### config.mk
export PLATFORM = asap7
export DESIGN_NAME = pa_bid_loader
export DESIGN_NICKNAME = d
export VERILOG_FILES = /design/src/rtl/pa_bid_loader.sv
export SDC_FILE = /design/constraint.sdc
export NUM_CORES = 1
export LEC_CHECK = 0
export BUFFER_PORTS_ARGS = -buffer_cell BUFx2_ASAP7_75t_R
export CORE_MARGIN = 0.5
export CORE_UTILIZATION = 40
export CORNER = TC
export DETAILED_ROUTE_END_ITERATION = 8
export HOLD_SLACK_MARGIN = 5.0
export PLACE_DENSITY = 0.66
export RECOVER_POWER = 100
export REMOVE_ABC_BUFFERS = 1
export SLEW_MARGIN = 20
export SYNTH_ARGS = -nofsm -noshare
export SYNTH_HDL_FRONTEND = slang
export SYNTH_SLANG_ARGS = --single-unit
export TNS_END_PERCENT = 1
### constraint.sdc
# times in ps, capacitances in fF
create_clock -name clk -period 240 [get_ports clk]
set_clock_uncertainty 20 [all_clocks]
set_input_delay 36 -clock clk [delete_from_list [all_inputs] [get_ports clk]]
set_output_delay 36 -clock clk [all_outputs]
set_load 5 [all_outputs]
### src/rtl/pa_bid_loader.sv
// Bid loader for the four-input priority arbiter: collects four slot bids, holds them stable for
// the arbiter, then returns the winner. Optional winner self-check enabled by PA_LOADER_CHECK_EN.
module pa_bid_loader #(
    parameter int N = 8
) (
    input  logic         clk,
    input  logic         reset,
    input  logic         bid_valid,
    output logic         bid_ready,
    input  logic [1:0]   bid_id,
    input  logic [N-1:0] bid_val,
    output logic [N-1:0] arb_in3,
    output logic [N-1:0] arb_in2,
    output logic [N-1:0] arb_in1,
    output logic [N-1:0] arb_in0,
    input  logic [1:0]   arb_win,
    output logic         res_valid,
    input  logic         res_ready,
    output logic [1:0]   res_idx,
    output logic [N-1:0] res_val,
    output logic [7:0]   round_cnt,
    output logic         arb_err
);

    typedef enum logic [1:0] {
        LOAD = 2'd0,
        ARB  = 2'd1,
        HOLD = 2'd2
    } state_t;

    state_t       state;
    logic [N-1:0] slot [4];
    logic [3:0]   loaded;
    logic [3:0]   bid_mask;

    assign bid_mask = 4'b0001 << bid_id;

    assign arb_in0 = slot[0];
    assign arb_in1 = slot[1];
    assign arb_in2 = slot[2];
    assign arb_in3 = slot[3];

    // The slot registers feed the arbiter directly, so they only move on accepted bids or round clear.
    always_ff @(posedge clk) begin
        if (reset) begin
            state     <= LOAD;
            bid_ready <= 1'b1;
            loaded    <= 4'd0;
            res_valid <= 1'b0;
            res_idx   <= 2'd0;
            res_val   <= '0;
            round_cnt <= 8'd0;
            for (int i = 0; i < 4; i++) begin
                slot[i] <= '0;
            end
        end else begin
            case (state)
                LOAD: begin
                    if (bid_valid) begin
                        slot[bid_id] <= bid_val;
                        loaded       <= loaded | bid_mask;
                        if ((loaded | bid_mask) == 4'b1111) begin
                            state     <= ARB;
                            bid_ready <= 1'b0;
                        end
                    end
                end
                ARB: begin
                    res_idx   <= arb_win;
                    res_val   <= slot[arb_win];
                    res_valid <= 1'b1;
                    state     <= HOLD;
                end
                HOLD: begin
                    if (res_ready) begin
                        res_valid <= 1'b0;
                        loaded    <= 4'd0;
                        round_cnt <= round_cnt + 8'd1;
                        bid_ready <= 1'b1;
                        state     <= LOAD;
                        for (int i = 0; i < 4; i++) begin
                            slot[i] <= '0;
                        end
                    end
                end
                default: begin
                    state     <= LOAD;
                    bid_ready <= 1'b1;
                end
            endcase
        end
    end

`ifdef PA_LOADER_CHECK_EN
    logic [1:0]   exp_win;
    logic [N-1:0] best;

    // Independent winner: largest value, later slots win ties.
    always_comb begin
        exp_win = 2'd0;
        best    = slot[0];
        for (int i = 1; i < 4; i++) begin
            if (slot[i] >= best) begin
                best    = slot[i];
                exp_win = 2'(i);
            end
        end
    end

    always_ff @(posedge clk) begin
        if (reset) begin
            arb_err <= 1'b0;
        end else if (state == ARB && exp_win != arb_win) begin
            arb_err <= 1'b1;
        end
    end
`else
    assign arb_err = 1'b0;
`endif

endmodule
# Word level (Yosys, flattened, before mapping)
# Memories as Yosys holds them, arrays and structs flattened. A register that Yosys moved wholly into a read port is not among the register bits.
# Cells that the tools add are included.
# classes
n_reduce_logical	9
bitwise_logic	6
shifts	1
n_addsub	1
n_eq_ne	6
muxes	30
# op_table
operator	n
two-way mux 8 bit	5
two-way mux 1 bit	15
adder 8 x 1 -> 8 bit, second input constant	1
two-way mux 2 bit	4
two-way mux 4 bit	2
one-hot mux 4 bit (2 select lines)	1
OR reduction 8 bit	1
inequality test 2 bit, second input constant	3
one-hot mux 2 bit (3 select lines)	1
AND reduction 3 bit	2
equality test 4 bit, second input constant	1
bitwise OR 1 bit	4
bitwise OR 4 bit	1
AND reduction 2 bit	2
AND reduction 4 bit	1
nonzero test 2 bit	2
<< shifter 1 x 2 -> 4 bit, first input constant	1
one-hot mux 1 bit (3 select lines)	1
equality test 2 x 1 -> 1 bit, second input constant	1
equality test 2 bit, second input constant	1
logical NOT 2 bit	1
one-hot mux 1 bit (2 select lines)	1
NOT 1 bit	1
# word_totals
ramBits	32
register_bits	18
output_inout_bits	53
mem_count	1
word_cells	60
inputBits	16
# mem_list
memory	depth	width	rd	rd_clocked_by_memory_dff	wr	line	rtl
slot	4	8	5	1	4	32	logic [N-1:0] slot [4];

# Logic depth before layout (Yosys ltp)
# Gate-level depths: netlist of run 1.
# depth
word_depth	6
mapped_depth	6
mapped_depth_nobuf	5

# Worst setup path before layout of run 1
# No wires, ideal clock.
# synth_path
path_type	reg2reg
startpoint	register round_cnt[1]
endpoint	register round_cnt[7]
setup_time_ps	15.0
setup_slack_ps	-34.4
path_stages_with_launch	6
t_required_ps	205.0
arrival_ps	239.4
path_cell_list	DFFHQNx1 -> OR3x1 -> OR4x1 -> OR5x1 -> XNOR2x1 -> AND2x4
# synth_between
elab_chain_cells	1
# synth_rtl
element	line	rtl
start, declared	21	output logic [7:0] round_cnt,
start signal, assigned	78	round_cnt <= round_cnt + 8'd1;
adder 8 x 1 -> 8 bit	78	
# No other way between the ends.
# A chain may end at the register's enable or synchronous reset.

# Worst setup path after layout of run 1
# layout_path
startpoint	register round_cnt[1]
endpoint	register round_cnt[5]
# The elaborated chain is that of the path after synthesis.

==> results of run 1 <==
-- power by group through the flow --
stage / clock, mW / combinational [mW] / sequential [mW]
floorplan: 0 / 0.0399 / 0.309
global placement: 0 / 0.0668 / 0.310
detailed placement: 0 / 0.0670 / 0.310
CTS: 0.210 / 0.0731 / 0.297
global route: 0.220 / 0.0763 / 0.297
finish: 0.210 / 0.0729 / 0.297
-- per-stage QoR --
step / instance area (µm²) / setup TNS (ps)
6_report: 49.5 / -491
5_1_grt: 49.5 / -769
4_1_cts: 49.1 / -475
3_5_place_dp: 45.9 / -678
3_3_place_gp: 45.9 / -658
2_1_floorplan: 36.7 / -3037
-- worst max-delay path, delay by kind of cell, from the launching register on --
family / cells / cell delay [ps]
XOR/XNOR: 1 / 32
flip-flops: 1 / 57
AND/OR/NAND/NOR: 4 / 145
-- flip-flops by register name, summed over array words and instances, names as in the netlist --
register	cells
res_idx	2
res_val	8
slot	32
loaded	4
round_cnt	8
bid_ready	1
state	2
res_valid	1
-- Yosys cell counts --
library cell	instances	area (µm²)
OR3x1	17	1.49
DFFHQNx1	58	16.9
AOI21x1	2	0.233
AND2x4	1	0.146
OR2x2	2	0.175
OA211x2	18	2.10
NOR2x1	3	0.262
OAI21x1	3	0.350
OR5x1	2	0.233
INVx2	1	0.0583
TIELOx1	1	0.0437
INVx1	63	2.76
AO221x1	1	0.146
BUFx2	13	0.948
AND3x1	51	4.46
AO21x1	47	4.11
XNOR2x1	1	0.175
XNOR2x2	3	0.481
NAND2x1	20	1.75
OA21x2	3	0.306
OR4x1	2	0.204
AND2x2	3	0.262
-- what timing repair did --
action                                 in CTS  in global routing
setup buffers                               0                  2
setup endpoints to repair                  38                 45
hold buffers                               22                  0
resized for setup                           5                  6
pin swaps                                   6                  3
endpoints found under the hold margin      37                  0
-- kinds of logic after synthesis --
kind of cell,synth area share [%]
AND/OR/NAND/NOR,23.9
buffers and inverters,10.0
AO/OA/AOI/OAI,19.3
flip-flops,45.0
XOR/XNOR,1.74
other,0.116
-- cells in the final DEF (no fill, tap or decap), drive strengths merged, types with 2 or more instances in the layout --
master and instances:
OR2 2, OR3 17, XNOR2 4, OAI21 3, NAND2 20, OR4 2, OA211 18, AO21 47
AOI21 2, INV 64, BUF 129, AND2 4, AND3 51, OR5 2, DFFHQN 58, NOR2 3
OA21 3
-- cell type report --
| cell class | count | area, µm² |
|---|---|---|
| Tie cell | 1 | 0.0437 |
| Fill cell | 526 | 41.4 |
| Multi-Input combinational cell | 179 | 17.0 |
| Sequential cell | 58 | 16.9 |
| Tap cell | 70 | 2.04 |
| Timing Repair Buffer | 113 | 9.03 |
| Inverter | 64 | 2.81 |
| Clock buffer | 16 | 1.60 |
-- final timing paths --
| path | endpoint | slack (ps) | cells past startpoint |
|---|---|---|---|
| max | round_cnt[5] | -27 | 5 |
| min | state[0] | 7 | 4 |
| max reg2reg | round_cnt[5] | -27 | 5 |
| min reg2reg | round_cnt[6] | 47 | 2 |
-- per-layer routing --
layer	vias up	GRT usage (%)	part of all wire, %
M4	40	2.45	10
M3	191	17.4	47
M5	0	3.14	2.8
M7	-	0	0
M2	1579	21.6	40
M1	1261	-	-
M6	0	0	0
==> results_dict.tcl, run 1 <==
set metrics [dict create \
    min_from "bid_id[0]" \
    dr_wl_m4_um 82 \
    period_needed_ps 267 \
    areaGrowthSynthToFinish_pct 31.5 \
    routabilityCongestion 0.520 \
    dp_hpwl_um 579 \
    r2r-start "round_cnt[1]" \
    tightest_slew_ps 55.9 \
    rsz0062_at_grt "true" \
    crit_arrival_ps 295 \
    power_frac_seq_pct 51.3 \
    status "finished with violations" \
    cts_buffers 9 \
    setup_ws_ps -27.0 \
    clkPwrFrac_pct 36.2 \
    hold_class "in -> reg" \
    hold_viol_final 0 \
    cts_tree "built" \
    wl_m3_um 377 \
    drt_iter0_drc 86 \
    fp-row-count 35 \
    cts.path.max_buffers 2 \
    crit_type "reg -> reg" \
    placedCellCount 461 \
    post-place-ws_ps -26.6 \
    ant_nets 0 \
    grt-ovfl-total 0 \
    pwr-share-comb_pct 12.6 \
    grt_usage_pct 9.12 \
    post-route-util_pct 54.4 \
    p_per_area_mw_per_mm2 11700 \
    ys_ff_latch 58 \
    vias 3071 \
    cts.sinks 58 \
    initial_core_util_pct 41.4 \
    critPathMaxStageDelay_ps 57 \
    wl_m2_um 325 \
    fin_crit_sh_pct 111 \
    fmax_mhz 3750 \
    synth_seq_area_share_pct 45.0 \
    die_x_um 10.7 \
    port_buffers 67 \
    final_layout_size_suffix_gt1_share_pct 38.5 \
    die_h_um 10.7 \
    clkTransAtPathRegs_ps 28 \
    post_drt_wl_per_cell_um 1.61 \
    grt_max_degree 23 \
    htree_levels 3 \
    io-pin-count 69 \
    diodes 0 \
    syn_avg_cell_area_um2 0.119 \
    dr.pass1.iters 2 \
    synth_warnings 1 \
    power.internal_uw 434 \
    crit_fanout 5 \
    grt_pass1_wl_um 1300 \
    path_cells "OR3x1, OR4x1, OR3x1, XNOR2x2, AND2x2" \
    power_leakage_nw 50.8 \
    relSlewSlack_pct 82.5 \
    endpoint_kind "flip-flop" \
    crit_start "round_cnt[1]" \
    dieArea_um2 114 \
    total_switching_power_uw 146 \
    syn-cell-area_um2 37.6 \
    max-vdd-ir-drop_mv 3.34 \
    nets 442 \
    setup_viol 38 \
    clk_latency_ps 61 \
    drt-total-wl_um 809 \
    cp.required_ps 269 \
    cts-root-buf "BUFx2" \
    max-cap-violations 0 \
    total_power_uw 580 \
    synth_cell_types 22 \
    vias_per_cell 6.13 \
    core_area_um2 90.8 \
    fin_hold_ws_ps 7.28 \
    layoutNonFillerInstCount 501 \
    violations "setup timing" \
    synth_cells 315 \
    worstSetupStartpointType "flip-flop" \
    drc 0 \
    path_common_cell "OR3x1" \
    cp_slowest_cell "DFFHQNx1" \
    grt_pass1_vias 2853 \
    slew_violations 0 \
    switching_share_pct 25.1 \
]
Note: power is estimated with default switching activity, not from simulation.
==> run 2, diff against run 1 <==
--- a/config.mk
+++ b/config.mk
@@ -7,11 +7,11 @@
 export LEC_CHECK = 0
 export BUFFER_PORTS_ARGS = -buffer_cell BUFx2_ASAP7_75t_R
 export CORE_MARGIN = 0.5
-export CORE_UTILIZATION = 40
+export CORE_UTILIZATION = 49
 export CORNER = TC
 export DETAILED_ROUTE_END_ITERATION = 8
 export HOLD_SLACK_MARGIN = 5.0
-export PLACE_DENSITY = 0.66
+export PLACE_DENSITY = 0.77
 export RECOVER_POWER = 100
 export REMOVE_ABC_BUFFERS = 1
 export SLEW_MARGIN = 20
==> run 2 against run 1 <==
Compared with the run above: global-route usage is 1.3 points higher; core utilization rose by 11 points; via count rose by 0.68%; maximum frequency grew 5.5%; critical path type unchanged; die area shrank 17%; hold slack better by 0.75 ps; largest cell class unchanged; clock power decreased by 3%; sequential share of layout area is 0.12 points higher; sequential power about the same; power decreased by 1.1%; the run still ends with setup timing unresolved.
==> results_dict.tcl, run 2 (same netlist as run 1, synthesis figures left out) <==
set metrics [dict create \
    fin_hold_ws_ps 8.03 \
    grt_pass1_vias 2895 \
    grt_usage_pct 10.4 \
    total_power_uw 573 \
    tightest_slew_ps 47.6 \
    max-vdd-ir-drop_mv 3.31 \
    vias 3092 \
    reg_top3 "slot x32, res_val x8, round_cnt x8" \
    post_drt_wl_per_cell_um 1.59 \
    diodes 0 \
    path_buf_inv 0 \
    grt_pass1_wl_um 1280 \
    cts_tree "built" \
    path_cells "OR3x1, OR4x1, OR3x1, XNOR2x2, AND2x2" \
    slew_violations 0 \
    dp_hpwl_um 564 \
    path_common_cell "OR3x1" \
    rsz0062_at_grt "true" \
    post-place-ws_ps -18.0 \
    relSlewSlack_pct 85.1 \
    critPathTopFamily "simple AND/OR/NAND/NOR gates" \
    port_buffers 67 \
    fillers 414 \
    setup_ws_ps -13.1 \
    drt-total-wl_um 782 \
    endpoint_kind "flip-flop" \
    cts_buffers 9 \
    routabilityCongestion 0.521 \
    io-pin-count 69 \
    status "finished with violations" \
    setup_tns_ps -217 \
    cp_slowest_cell "DFFHQNx1" \
    drt_iter0_drc 82 \
    fin_crit_sh_pct 105 \
    fmax_mhz 3950 \
    top_register "slot" \
    clk_latency_ps 61 \
    dieArea_um2 95.3 \
    power_leakage_nw 51.1 \
    clkTransAtPathRegs_ps 30 \
    initial_core_util_pct 50.1 \
    cp.required_ps 270 \
    cts.sinks 58 \
    die_x_um 9.76 \
    post-route-util_pct 65.6 \
    final_layout_size_suffix_gt1_share_pct 38.5 \
    grt_max_degree 37 \
    areaGrowthSynthToFinish_pct 31.1 \
    seq_area_um2 16.9 \
    crit_type "reg -> reg" \
    cts.path.max_buffers 2 \
    layout_common_cells "BUFx2 (95), INVx1 (61), DFFHQNx1 (58), AND3x1 (51), AO21x1 (47)" \
    crit_arrival_ps 283 \
    fp-row-count 32 \
    largest_reg_flops 32 \
    wl_m3_um 380 \
    cts-root-buf "BUFx2" \
    core_area_um2 75.1 \
    die_h_um 9.76 \
    vias_per_cell 6.27 \
    critPathMaxStageDelay_ps 58 \
    dr_wl_m4_um 81 \
    ant_nets 0 \
    dr.pass1.iters 4 \
    period_needed_ps 253 \
    htree_levels 3 \
    drc 0 \
    setup_viol 39 \
    multi_input_area_um2 17.0 \
    layout_commonest_cell "BUFx2" \
    wl_m2_um 295 \
    hold_class "in -> reg" \
    crit_fanout 3 \
    violations "setup timing" \
    grt-ovfl-total 0 \
    worstSetupStartpointType "flip-flop" \
    hold_viol_final 0 \
    max-cap-violations 0 \
    nets 441 \
    p_per_area_mw_per_mm2 11600 \
]
-- run 2: cell count changes in the layout (fill, tap and decap cells not counted) --
cell,before,now
AND3x1,50,51
BUFx3,21,18
BUFx4f,2,4
INVx3,0,1
AND3x2,1,0
BUFx6f,6,7
INVx2,1,2
INVx1,63,61
BUFx2,97,95
-- run 2: what timing repair did --
action / in CTS / in global routing
endpoints found under the hold margin: 37 / 0
gates resized for setup: 13 / 5
pin swaps: 19 / 16
hold buffers: 20 / 0
setup buffers: 1 / 0
endpoints found under the setup margin: 36 / 44
-- run 2: final cells by class --
class                   instances  share of cell area, %
flip-flops and latches         58                   34.3
clock buffers                  15                   3.11
well taps                      64                   3.79
inverters                      64                   5.80
repair buffers                112                   18.4
tie cells                       1                 0.0888
multi-input cells             179                   34.5
-- run 2: path summary, 6_finish.rpt --
path | start | to | slack [ps] | cells after the start
setup / recovery | round_cnt[2] | round_cnt[5] | -13 | 5
hold / removal | bid_id[0] | state[0] | 8 | 4
setup reg to reg | round_cnt[2] | round_cnt[5] | -13 | 5
hold reg to reg | round_cnt[5] | round_cnt[6] | 50 | 2
-- run 2: per-layer routing --
layer	part of all wire, %	track usage (%)
M4	10	3.04
M5	3.2	3.69
M7	0	0
M2	38	23.1
M3	49	20.8
M6	0	0
-- run 2: report_power, final --
part	switching, mW	internal, mW
clock network	0.102	0.102
registers	0.00376	0.293
logic	0.0408	0.0317
-- run 2: stage by stage --
stage          instance area [µm²]  instances
2_1_floorplan                 36.7        302
3_3_place_gp                  45.9        457
3_5_place_dp                  45.9        457
4_1_cts                       49.2        493
5_1_grt                       49.3        493
6_report                      49.3        493
-- run 2: worst register-to-register path, delay by kind of cell (launching register included) --
| family | cells | stage delay (ps) |
|---|---|---|
| simple gates | 4 | 131 |
| flops | 1 | 58 |
| xor+xnor | 1 | 32 |
==> run 3, diff against run 2 <==
--- a/config.mk
+++ b/config.mk
@@ -12,7 +12,6 @@
 export DETAILED_ROUTE_END_ITERATION = 8
 export HOLD_SLACK_MARGIN = 5.0
 export PLACE_DENSITY = 0.77
-export RECOVER_POWER = 100
 export REMOVE_ABC_BUFFERS = 1
 export SLEW_MARGIN = 20
 export SYNTH_ARGS = -nofsm -noshare
==> run 3 against run 2 <==
Compared with the run above: the flow still finishes with violations (setup timing); first-iteration DRC count unchanged; clock power is essentially flat; flip-flop and latch count stayed put; global-route usage is the same; sequential power barely moved; wire length stayed put; non-clock buffer count unchanged; hold slack gained 0.064 ps; power is essentially flat; critical path type unchanged; largest cell class unchanged.
==> results_dict.tcl, run 3 (same netlist as run 1, synthesis figures left out) <==
set metrics [dict create \
    ant_nets 0 \
    fin_crit_sh_pct 105 \
    drt_iter0_drc 82 \
    pwr-share-comb_pct 12.7 \
    switching_share_pct 25.5 \
    dpl_cell_area_um2 45.9 \
    io-pin-count 69 \
    path_cells "OR3x1, OR4x1, OR3x1, XNOR2x2, AND2x2" \
    die_h_um 9.76 \
    final_layout_size_suffix_gt1_share_pct 38.7 \
    areaGrowthSynthToFinish_pct 31.2 \
    routabilityCongestion 0.521 \
    grt_pass1_wl_um 1280 \
    top_register "slot" \
    grt_pass1_vias 2895 \
    hold_class "in -> reg" \
    path_common_cell "OR3x1" \
    initial_core_util_pct 50.1 \
    drc 0 \
    endpoint_kind "flip-flop" \
    rsz0062_at_grt "true" \
    dieArea_um2 95.3 \
    violations "setup timing" \
    setup_viol 31 \
    layout_commonest_cell "BUFx2" \
    layout_common_cells "BUFx2 (92), INVx1 (61), DFFHQNx1 (58), AND3x1 (50), AO21x1 (47)" \
    nets 441 \
    post-route-util_pct 65.7 \
    post_drt_wl_per_cell_um 1.59 \
    total_power_uw 573 \
    tightest_slew_ps 47.6 \
    cp_slowest_cell "DFFHQNx1" \
    grt_max_degree 37 \
    cts_buffers 9 \
    period_needed_ps 253 \
    port_buffers 67 \
    die_x_um 9.76 \
    reg_top3 "slot x32, res_val x8, round_cnt x8" \
    max-cap-violations 0 \
    cp.required_ps 269 \
    placedCellCount 457 \
    cts-root-buf "BUFx2" \
    slew_violations 0 \
    max-vdd-ir-drop_mv 3.31 \
    fillers 410 \
    power_frac_seq_pct 51.8 \
    largest_reg_flops 32 \
    core_area_um2 75.1 \
    total_switching_power_uw 146 \
    dp_hpwl_um 564 \
    relSlewSlack_pct 85.1 \
    setup_ws_ps -12.9 \
    crit_type "reg -> reg" \
    crit_arrival_ps 282 \
    diodes 0 \
    grt-ovfl-total 0 \
    layoutNonFillerInstCount 493 \
    crit_fanout 3 \
    fmax_mhz 3950 \
    critPathMaxStageDelay_ps 58 \
    htree_levels 3 \
    p_per_area_mw_per_mm2 11600 \
    dr.pass1.iters 4 \
    status "finished with violations" \
    fp-row-count 32 \
    vias_per_cell 6.26 \
    grt_usage_pct 10.4 \
    clk_latency_ps 61 \
    worstSetupStartpointType "flip-flop" \
    vias 3084 \
    fin_area_um2 49.3 \
    power_leakage_nw 51.4 \
    clkTransAtPathRegs_ps 30 \
    cts.path.max_buffers 2 \
    cts_tree "built" \
    cts.sinks 58 \
    drt-total-wl_um 782 \
    power.internal_uw 427 \
    hold_viol_final 0 \
    setup_tns_ps -56.3 \
    clkPwrFrac_pct 35.5 \
]
-- run 3: per-layer routing --
| metal | wire length (µm) | part of all wire (%) | GRT usage [%] | up-vias |
|---|---|---|---|---|
| M1 | - | - | - | 1258 |
| M3 | 379 | 48 | 20.8 | 191 |
| M7 | 0 | 0 | 0 | - |
| M4 | 82 | 10 | 3.04 | 38 |
| M5 | 25 | 3.2 | 3.69 | 0 |
| M2 | 293 | 37 | 23.1 | 1597 |
| M6 | 0 | 0 | 0 | 0 |
-- run 3: worst paths after layout --
kind         slack (ps)         start  depth (start not counted)           end
min                   8     bid_id[0]                          4      state[0]
max                 -13  round_cnt[2]                          5  round_cnt[5]
max reg2reg         -13  round_cnt[2]                          5  round_cnt[5]
min reg2reg          50  round_cnt[5]                          2  round_cnt[6]
-- run 3: area by class of cell --
type,count,area (µm²),share of cell area [%]
multi-input cells,179,17.0,34.5
flip-flops and latches,58,16.9,34.3
repair buffers,112,9.11,18.5
inverters,64,2.86,5.79
well taps,64,1.87,3.78
clock buffers,15,1.53,3.10
tie cells,1,0.0437,0.0887
-- run 3: worst max-delay path: cells and delay by family (launching register included) --
| kind | cells | cell delay (ps) |
|---|---|---|
| XOR/XNOR | 1 | 32 |
| flip-flops | 1 | 58 |
| AND/OR/NAND/NOR | 4 | 131 |
-- run 3: stage by stage --
stage          setup slack [ps]  hold WS (ps)
2_1_floorplan             -83.5          10.7
3_3_place_gp              -13.2          45.8
3_5_place_dp              -18.0          46.0
4_1_cts                   -13.0          6.33
5_1_grt                   -16.8          5.89
6_report                  -12.9          8.09
-- run 3: timing repair --
| action | CTS | global route |
|---|---|---|
| setup buffers | 1 | 0 |
| pin swaps | 19 | 16 |
| resized for setup | 13 | 5 |
| hold buffers | 20 | 0 |
| endpoints found under the setup margin | 36 | 44 |
| endpoints found under the hold margin | 37 | 0 |
| gates cloned | 0 | 0 |
-- run 3: power groups by stage --
| stage | Combinational, mW | Sequential, mW | Clock [mW] |
|---|---|---|---|
| 3_5_place_dp | 0.0667 | 0.310 | 0 |
| 4_1_cts | 0.0727 | 0.297 | 0.204 |
| 2_1_floorplan | 0.0399 | 0.309 | 0 |
| 6_report | 0.0726 | 0.297 | 0.204 |
| 3_3_place_gp | 0.0662 | 0.310 | 0 |
| 5_1_grt | 0.0758 | 0.297 | 0.213 |
